File: src/rtl/reg_arbiter.sv
// Round-robin arbiter giving four requesters one-at-a-time access to an
// external shared register. Each transaction runs IDLE -> ACCESS -> DONE.
module reg_arbiter #(
   parameter int unsigned NREQ = 4,
   parameter int unsigned W    = 4
) (
   input  logic              clk,
   input  logic              rst,
   input  logic [NREQ-1:0]   req,
   input  logic [NREQ-1:0]   wr,
   input  logic [NREQ*W-1:0] wdata,
   output logic [NREQ-1:0]   gnt,
   output logic [NREQ-1:0]   ack,
   output logic [W-1:0]      rdata,
   input  logic [W-1:0]      reg_q,
   output logic [W-1:0]      reg_in,
   output logic              reg_en,
   output logic              reg_rst,
   output logic [7:0]        txn_cnt
);

   localparam int unsigned IW = $clog2(NREQ);
   localparam int unsigned CW = 8;

   typedef enum logic [1:0] {IDLE, ACCESS, DONE} state_t;

   state_t          state, state_nx;
   logic [IW-1:0]   last, last_nx;
   logic [IW-1:0]   win, win_nx;
   logic            win_wr, win_wr_nx;
   logic [NREQ-1:0] gnt_nx, ack_nx;
   logic [CW-1:0]   cnt_nx;
   logic [IW-1:0]   pick;
   logic            pick_ok;

   // Round-robin search starting one past the most recent winner.
   always_comb begin
      logic [IW-1:0] idx;
      pick    = '0;
      pick_ok = 1'b0;
      idx     = '0;
      for (int unsigned i = 1; i <= NREQ; i++) begin
         idx = IW'(last + IW'(i));
         if (!pick_ok && req[idx]) begin
            pick    = idx;
            pick_ok = 1'b1;
         end
      end
   end

   // Next-state and next registered-output logic.
   always_comb begin
      state_nx  = state;
      last_nx   = last;
      win_nx    = win;
      win_wr_nx = win_wr;
      gnt_nx    = '0;
      ack_nx    = '0;
      cnt_nx    = txn_cnt;
      case (state)
         IDLE: begin
            if (pick_ok) begin
               state_nx  = ACCESS;
               last_nx   = pick;
               win_nx    = pick;
               win_wr_nx = wr[pick];
               gnt_nx    = NREQ'(1) << pick;
            end
         end
         ACCESS: begin
            state_nx = DONE;
            ack_nx   = NREQ'(1) << win;
         end
         DONE: begin
            state_nx = IDLE;
            cnt_nx   = txn_cnt + CW'(1);
         end
         default: state_nx = IDLE;
      endcase
   end

   always_ff @(posedge clk) begin
      if (rst) begin
         state   <= IDLE;
         last    <= IW'(NREQ - 1);
         win     <= '0;
         win_wr  <= 1'b0;
         gnt     <= '0;
         ack     <= '0;
         txn_cnt <= '0;
      end else begin
         state   <= state_nx;
         last    <= last_nx;
         win     <= win_nx;
         win_wr  <= win_wr_nx;
         gnt     <= gnt_nx;
         ack     <= ack_nx;
         txn_cnt <= cnt_nx;
      end
   end

   // The shared register floats when disabled, so it is always enabled and
   // recirculates its own value except during a write access.
   assign reg_rst = rst;
   assign reg_en  = 1'b1;
   assign reg_in  = (state == ACCESS && win_wr && !rst) ? wdata[W*win +: W] : reg_q;
   assign rdata   = (|ack) ? reg_q : '0;

endmodule

File: config.mk
export PLATFORM = ihp-sg13g2
export DESIGN_NAME = reg_arbiter
export DESIGN_NICKNAME = d
export VERILOG_FILES = /design/src/rtl/reg_arbiter.sv
export SDC_FILE = /design/constraint.sdc
export NUM_CORES = 1
export LEC_CHECK = 0
export BUFFER_PORTS_ARGS = -buffer_cell sg13g2_buf_2
export CAP_MARGIN = 30
export CORE_MARGIN = 20
export CORE_UTILIZATION = 35
export CTS_BUF_LIST = sg13g2_buf_4
export DETAILED_ROUTE_END_ITERATION = 16
export PLACE_DENSITY = 0.69
export SETUP_SLACK_MARGIN = 0.3
export SYNTH_ARGS = -nofsm -noshare
export SYNTH_HDL_FRONTEND = slang
export SYNTH_SLANG_ARGS = --single-unit
File: constraint.sdc
create_clock -name clk -period 1.31 [get_ports clk]
set_clock_uncertainty 0.2 [all_clocks]
set_input_delay 0.262 -clock clk [delete_from_list [all_inputs] [get_ports clk]]
set_output_delay 0.262 -clock clk [all_outputs]
set_load 0.1 [all_outputs]
==> results of run 1 <==
## power groups by stage
stage	registers, mW	logic, mW	clock network [mW]
after CTS	1.03	0.467	0.312
after detailed placement	1.04	0.384	0
final	1.03	0.514	0.307
after floorplan	1.07	0.225	0
after global routing	1.03	0.540	0.336
after global placement	1.03	0.378	0
## cells in the final DEF, fill, tap and decap left out, types with 6 or more instances in the layout
cell / count
nand2b_1: 6
buf_2: 36
nor2_1: 11
tiehi: 24
buf_4: 6
nor2_2: 6
buf_1: 26
buf_8: 20
buf_16: 12
dfrbpq_2: 15
nor2b_2: 6
inv_1: 7
dfrbpq_1: 8
## worst max-delay path, cell delays in order (launching register included)
cell	delay (ns)
dfrbpq_2	0.25
mux4_1	0.27
mux2_2	0.17
buf_16	0.10
## layer usage
metal / GRT usage [%] / up-vias / share of wire [%]
Metal1: - / 627 / -
Metal2: 14.6 / 520 / 59
Metal3: 7.65 / 8 / 39
Metal4: 0 / 0 / 2.3
Metal5: 0 / - / 0
## layout make-up
type	count	share of cell area [%]
timing repair buffer	95	38.1
inverter	4	0.537
clock buffer	5	1.79
clock inverter	3	0.403
tie	24	4.30
sequential	23	28.5
multi-input combinational	83	26.4
## cells by family (layout without fill, tap and decap cells)
kind of cell / after synthesis / in the layout / share of synthesized area (%)
other: 1 / 24 / 0.336
multiplexers: 10 / 10 / 12.1
AO/OA/AOI/OAI: 11 / 11 / 5.04
flip-flops: 23 / 23 / 52.1
XOR/XNOR: 8 / 8 / 5.37
buffers and inverters: 10 / 107 / 3.02
AND/OR/NAND/NOR: 54 / 54 / 22.0
## registers in the layout, indices dropped and copies added (netlist names)
register  cells
state         2
gnt           4
last          2
win           2
win_wr        1
txn_cnt       8
ack           4
## worst paths after layout
kind / endpoint / slack [ns] / startpoint
hold reg to reg: txn_cnt[1] / 0.17 / txn_cnt[1]
setup / recovery: reg_in[3] / -0.14 / win[0]
setup reg to reg: txn_cnt[7] / -0.04 / state[1]
hold / removal: win_wr / 0.16 / wr[0]
## timing repair
action / 4_1_cts / 5_1_grt
resized for setup: 57 / 30
pin swaps: 9 / 9
endpoints found under the hold margin: 0 / 0
setup buffers: 11 / 18
setup endpoints to repair: 39 / 38
==> impl_results.md, run 1 <==
* Skew-Pair Late Insertion Delay at ~0.19 ns
* Pint at 1.41 mW
* Metal3 Routed Length at 2350 um
* Maximum root-to-sink buffer count at 2
* Gpl congestion at approximately 0.57
* Final Hold Viols at 0
* Drt initial violations at between 70 and 80
* Synth top area share at a little over half
* Worst slew pin tran at roughly 0.19 ns
* First-pass GRT wire length at approximately 7900 um
* Post-Place Worst Slack at -0.0406 ns
* CTS Hold Bufs at 0
* Root buf cell: buf_4
* Vias per cell at between 4 and 5
* Count of different cell masters after synthesis at 26
* Leak at 167 nW
* Post-Route WL at a little over 6000 um
* Outcome: complete, but fails checks
* Number of synthesized register bits at 23
* Max_slew headroom at ~92%
* Syn avg cell area at roughly 18 um^2
* Metal4 WL post-DR at ~140 um
* Period Utilization, post-route at 111%
* Final hold slack at 0.156 ns
* Synth area leaders: dfrbpq_1, mux4_1, nor2_1, mux2_1, nor2b_1
* Final instance area at 0.00406 mm^2
* DP Cell Count at 200
* Vias at between 1000 and 1500
* Setup ws final at -0.141 ns
* Power, Total at 1.85 mW
* Sequential power share at between 50% and 60%
* Placeable core region at 0.00591 mm^2
* Worst-path clk slew at around 0.04 ns
* CTS Buf Count at 5
* Fmax at just under 0.7 GHz
* Dpl hpwl at 4170 um
* Max-fanout violation count at 0
* Layout Utilization at between 60% and 70%
* DRC at 0
* Synthesized instance count at 117
* ANT cells at 0
* Clk pwr share at between 10% and 20%
* Crit end category: primary output
* Data required time of the worst path at approximately 0.85 ns
* Final min period at ~1.5 ns
* Area leader, netlist: dfrbpq_1
* CP startpoint kind: flip-flop
* Initial DRT Pass Iterations at 4
* Final ANT Viol Nets at 0
* Area Growth Syn to Fin at 87.7%
* Setup TNS at -0.590 ns
* Peak VDD IR at 2.68 mV
* Starting density of the core at between 30% and 40%
* Port Buf Inserts at between 50 and 60
* Ports at 56
* Combinational share of power at 27.8%
* Failing checks: setup timing
* Top_reg_cell synth: dfrbpq_1
* Synthesized cell area at about 0.0022 mm^2
* Vias in the first global route at approximately 1100
* Max_cap viols at 0
* Area occupied by multi-input gates at about 0.0011 mm^2
* Initial antenna violation count at 0
* Unrepaired setup endpoints after global routing: true
* Final cell count without fillers at ~240
* Slew Limit Fails at 0
* Fillers at ~250
* Depth of the most critical reg-to-reg path at 7
* WHS Path Cells at 4
* Die Area at ~0.014 mm^2
* CTS tree: done
* Max FO, Critical Path at 5
* PwrDens at between 400 and 500 mW/mm^2
* Site Rows at 20
* Synth cell count leaders: dfrbpq_1, nor2_1, nor2b_1
* WS Path Type: reg -> out
* DIE WIDTH at approximately 120 um
* Remaining Overflow, GRT at 0
* H-tree Lvls at 2
* Register area share after synthesis at a little over half
* Tapcell count at 0
* Min-delay worst type: in -> reg
* Layout cell share with drive strength beyond 1 at ~51%
* Metal2 WL at approximately 3600 um
* Post-DP Area at between 0.003 and 0.004 mm^2
* Pin count of the biggest net entering global routing at 9
* Most common cell in the netlist: dfrbpq_1
* Synth warnings at 1
* Sw Pwr at 440 uW
* WL/cell at 25.7 um
* Switching share of power at a little under a quarter
* Final setup violation count at 7
* Final net count at 266
* CTS sink cnt at 23
* Reg area at 0.00115 mm^2
* Arr. time, crit path at approximately 0.99 ns
* Total track usage at between 5 and 6%
* Die Y at between 100 and 150 um
No activity file was read; power rests on OpenSTA's default activity.
==> run 2: changes to the inputs <==
Settings changed: SKIP_CTS_REPAIR_TIMING set to 1.
==> run 2 against run 1 <==
The run still ends with setup timing unresolved; sequential power is essentially flat; routed wire length shrank 10%; register-to-register slack about the same; critical path depth unchanged.
==> impl_results.md, run 2 (synthesized netlist as in run 1, its figures left out) <==
* Ports at 56
* CP startpoint kind: flip-flop
* Commonest cells after routing, fill and taps aside: buf_2, tiehi, buf_1, buf_8, dfrbpq_2
* Pin count of the biggest net entering global routing at 9
* Initial DRT Pass Iterations at 2
* Die Y at between 100 and 150 um
* Max_cap viols at 0
* Depth of the most critical reg-to-reg path at 7
* Fmax at 0.696 GHz
* Total track usage at around 4.9%
* Maximum root-to-sink buffer count at 2
* Vias at approximately 1100
* CTS sink cnt at 23
* Layout Utilization at between 60% and 70%
* Max layer used: Metal4
* Worst-path clk slew at roughly 0.04 ns
* Final hold slack at roughly 0.15 ns
* Metal3 Routed Length at 2240 um
* Initial antenna violation count at 0
* Slew Limit Fails at 0
* Largest regs: txn_cnt (8), ack (4), gnt (4)
* Max FO, Critical Path at 5
* PwrDens at around 460 mW/mm^2
* Hold Path Origin: wr[1]
* Root buf cell: buf_4
* CTS tree: done
* Top reg by flops: txn_cnt
* Crit end category: primary output
* Setup ws final at -0.126 ns
* Metal4 WL post-DR at 24 um
* Power, Total at between 1.5 and 2 mW
* Skew-Pair Late Insertion Delay at 0.19 ns
* Metal2 WL at between 3000 and 4000 um
* Unrepaired setup endpoints after global routing: true
* Die Area at around 0.014 mm^2
* Arr. time, crit path at 0.97 ns
* Failing checks: setup timing
* DP Cell Count at 200
* Tapcell count at 0
* Peak VDD IR at around 5.8 mV
* Final min period at about 1.4 ns
* Worst slew pin tran at between 0.1 and 0.15 ns
* Placeable core region at 0.00591 mm^2
* Max-fanout violation count at 0
* DRC at 0
* R2r endpoint: txn_cnt[7]
* WL/cell at about 24 um
* Gpl congestion at 0.571
* Vias per cell at approximately 4.8
* Post-DP Area at roughly 0.0031 mm^2
* WS Path Type: reg -> out
* Largest register FFs at 8
* Area Growth Syn to Fin at 81.7%
* Layout cell share with drive strength beyond 1 at between 50% and 60%
* Post-Route WL at 5470 um
* Remaining Overflow, GRT at 0
* ANT cells at 0
* Data required time of the worst path at around 0.85 ns
* Vias in the first global route at approximately 1100
* Max_slew headroom at around 94%
* Most common cell after layout, fill and taps aside: buf_2
* Min-delay worst type: in -> reg
* Port Buf Inserts at 54
* Final cell count without fillers at 228
* Starting density of the core at 36.5%
* Outcome: complete, but fails checks
* CTS Buf Count at 5
* Drt initial violations at 35
* WHS Path Cells at 4
* Final net count at approximately 260
* Final Hold Viols at 0
* First-pass GRT wire length at approximately 7400 um
* Final setup violation count at 5
* Final instance area at just under 0.004 mm^2
* Period Utilization, post-route at 110%
* Leak at about 170 nW
* Reg-to-Reg Start: state[1]
* H-tree Lvls at 2
* Reg2reg setup slack at -0.04 ns
* DIE WIDTH at 119 um
* Dpl hpwl at about 4200 um
* Final ANT Viol Nets at 0
* Site Rows at 20
* Worst hold endpoint: win_wr
run 2: cell count changes in the layout (fill, tap and decap cells not counted):
cell / change
a21oi_1: -1
buf_16: -1
buf_2: +1
buf_8: -2
a21oi_2: +1
buf_1: -7
run 2: per-layer routing:
layer   GRT usage [%]  vias up
Metal4              0        0
Metal2           12.8      475
Metal1              -      608
Metal3           7.52        4
Metal5              0        -
run 2: how the worst max path moves through the flow:
stage                     startpoint    endpoint  slack (ns)  depth (start not counted)
after floorplan           txn_cnt[0]  txn_cnt[7]       -0.03                          5
after global placement           rst   reg_in[3]       -0.01                          6
after detailed placement         rst   reg_in[2]       -0.04                          6
after CTS                     win[0]   reg_in[3]       -0.22                          3
after global routing          win[0]   reg_in[3]       -0.17                          3
final                         win[0]   reg_in[3]       -0.13                          3
run 2: layout make-up:
cell class	instances	area (um^2)
Sequential cell	23	1150
Inverter	4	21.8
Multi-Input combinational cell	83	1080
Tie cell	24	174
Clock buffer	5	72.6
Fill cell	258	1990
Timing Repair Buffer	86	1410
Clock inverter	3	16.3
run 2: stage by stage:
| step | setup slack, ns | setup TNS [ns] |
|---|---|---|
| detailed placement | -0.0406 | -0.139 |
| CTS | -0.223 | -1.24 |
| finish | -0.126 | -0.496 |
| global route | -0.170 | -0.905 |
| global placement | -0.0146 | -0.0565 |
| floorplan | -0.0310 | -0.0310 |
run 2: critical path: stages, from the launching register on:
cell and delay [ns]:
dfrbpq_2 0.25, mux4_1 0.26, mux2_2 0.16, buf_16 0.10
run 2: power breakdown:
part           internal, mW  switching [mW]
clock                 0.148           0.156
sequential             1.00          0.0300
combinational         0.238           0.239
==> run 3: changes to the inputs <==
Settings changed: RECOVER_POWER set to 25, SKIP_LAST_GASP set to 1.
==> run 3 against run 2 <==
Count of clock-buffer cells in the layout is the same; critical endpoint unchanged; combinational power down 4%; worst setup slack about the same; via count is 2.4% higher; largest cell class unchanged; critical path type unchanged; the run still ends with setup timing unresolved; register-to-register slack barely moved; non-clock buffer count unchanged; final area down 3.0%.
==> impl_results.md, run 3 (synthesized netlist as in run 1, its figures left out) <==
* Total track usage at about 5%
* Setup TNS at -0.520 ns
* ANT cells at 0
* Fmax at 0.696 GHz
* Data required time of the worst path at about 0.85 ns
* Final setup violation count at 6
* Site Rows at 20
* Clk pwr share at 16.9%
* Final min period at 1.44 ns
* Failing checks: setup timing
* Pin count of the biggest net entering global routing at 9
* PwrDens at between 400 and 500 mW/mm^2
* Vias per cell at around 4.9
* DRC at 0
* Combinational share of power at about 26%
* Post-Route WL at ~5600 um
* Peak VDD IR at between 6 and 7 mV
* Leak at approximately 180 nW
* Dpl hpwl at approximately 4200 um
* Arr. time, crit path at 0.97 ns
* Maximum root-to-sink buffer count at 2
* CTS Buf Count at 5
* Worst-path clk slew at approximately 0.04 ns
* Largest register FFs at 8
* Max_cap viols at 0
* Vias in the first global route at about 1100
* Area Growth Syn to Fin at 76.2%
* DIE WIDTH at ~120 um
* WS Path Type: reg -> out
* Final Hold Viols at 0
* Die Y at between 100 and 150 um
* Fillers at 272
* Max-fanout violation count at 0
* CTS tree: done
* WL/cell at 24.4 um
* Skew-Pair Late Insertion Delay at roughly 0.19 ns
* Slowest CP cell: mux4_1
* Port Buf Inserts at between 50 and 60
* First-pass GRT wire length at between 7000 and 8000 um
* Top reg by flops: txn_cnt
* Vias at ~1100
* Ports at between 50 and 60
* Gpl congestion at around 0.57
* Die Area at roughly 0.014 mm^2
* CTS sink cnt at 23
* Switching share of power at between 20% and 30%
* Slew Limit Fails at 0
* Setup ws final at -0.126 ns
* Final net count at 257
* Period Utilization, post-route at 110%
* Final hold slack at between 0.15 and 0.2 ns
* Min-delay worst type: reg -> reg
* Most common cell after layout, fill and taps aside: buf_2
* Root buf cell: buf_4
* Tapcell count at 0
* Initial DRT Pass Iterations at 4
* Unrepaired setup endpoints after global routing: true
* Starting density of the core at 36.5%
* Layout cell share with drive strength beyond 1 at 49.1%
* CP peak stage delay at around 0.26 ns
* Crit-path cells: mux4_1 -> mux2_2 -> buf_16
* Sw Pwr at 420 uW
* Drt initial violations at 55
* Post-Place Worst Slack at -0.0406 ns
* Placeable core region at slightly below 0.006 mm^2
* Largest regs: txn_cnt (8), ack (4), gnt (4)
* H-tree Lvls at 2
* CP startpoint kind: flip-flop
* Outcome: complete, but fails checks
* Initial antenna violation count at 0
* Remaining Overflow, GRT at 0
* Sequential power share at between 50% and 60%
* Max FO, Critical Path at 5
* Worst slew pin tran at 0.220 ns
* DP Cell Count at 200
* Pint at 1.37 mW
* Final ANT Viol Nets at 0
* Crit end category: primary output
* Final cell count without fillers at 228
* Max_slew headroom at just over 90%
* Commonest cells after routing, fill and taps aside: buf_2, tiehi, buf_1, buf_8, dfrbpq_2
[run 3: cell types whose count changed in the layout (fill, tap and decap cells not counted), moves of 2 or more]
cell     delta
a21oi_1     +2
a21oi_2     -2
buf_1       +2
buf_16      -2
nor3_1      +2
nor3_2      -2
[run 3: critical path: cells and delay by family (launching register included)]
family	cells	cell delay [ns]
buffers and inverters	1	0.10
flip-flops	1	0.25
multiplexers	2	0.42
[run 3: metrics by stage]
stage	power, mW	util [%]	cell area, um^2
3_3_place_gp	1.41	52.1	3080
5_1_grt	1.85	64.4	3810
3_5_place_dp	1.42	52.1	3080
4_1_cts	1.72	53.7	3170
2_1_floorplan	1.30	-	2410
6_report	1.79	64.4	3810
[run 3: power by group through the flow]
stage | sequential [mW] | combinational [mW] | clock [mW]
after floorplan | 1.07 | 0.225 | 0
after global placement | 1.03 | 0.378 | 0
after CTS | 1.02 | 0.385 | 0.312
final | 1.03 | 0.460 | 0.303
after detailed placement | 1.04 | 0.384 | 0
after global routing | 1.03 | 0.484 | 0.336
[run 3: metal layers]
metal   wire [um]  vias to the layer above  track usage [%]  part of all wire, %
Metal1          -                      612                -                    -
Metal2       3280                      489             12.8                   59
Metal3       2220                       12             7.52                   40
Metal4         56                        0                0                  1.0
Metal5          0                        -                0                    0
[run 3: cell type report]
| type | instances | area [um^2] | share of cell area, % |
|---|---|---|---|
| multi-input cells | 83 | 1050 | 27.6 |
| clock inverters | 3 | 16.3 | 0.429 |
| clock buffers | 5 | 72.6 | 1.91 |
| inverters | 4 | 21.8 | 0.572 |
| flip-flops and latches | 23 | 1150 | 30.3 |
| tie cells | 24 | 174 | 4.57 |
| repair buffers | 86 | 1320 | 34.7 |
[run 3: final timing paths]
| path | cells after the start | slack, ns | start | endpoint |
|---|---|---|---|---|
| setup / recovery | 3 | -0.13 | win[0] | reg_in[3] |
| hold / removal | 2 | 0.15 | txn_cnt[1] | txn_cnt[1] |
| setup reg to reg | 7 | -0.04 | state[1] | txn_cnt[7] |
| hold reg to reg | 2 | 0.15 | txn_cnt[1] | txn_cnt[1] |
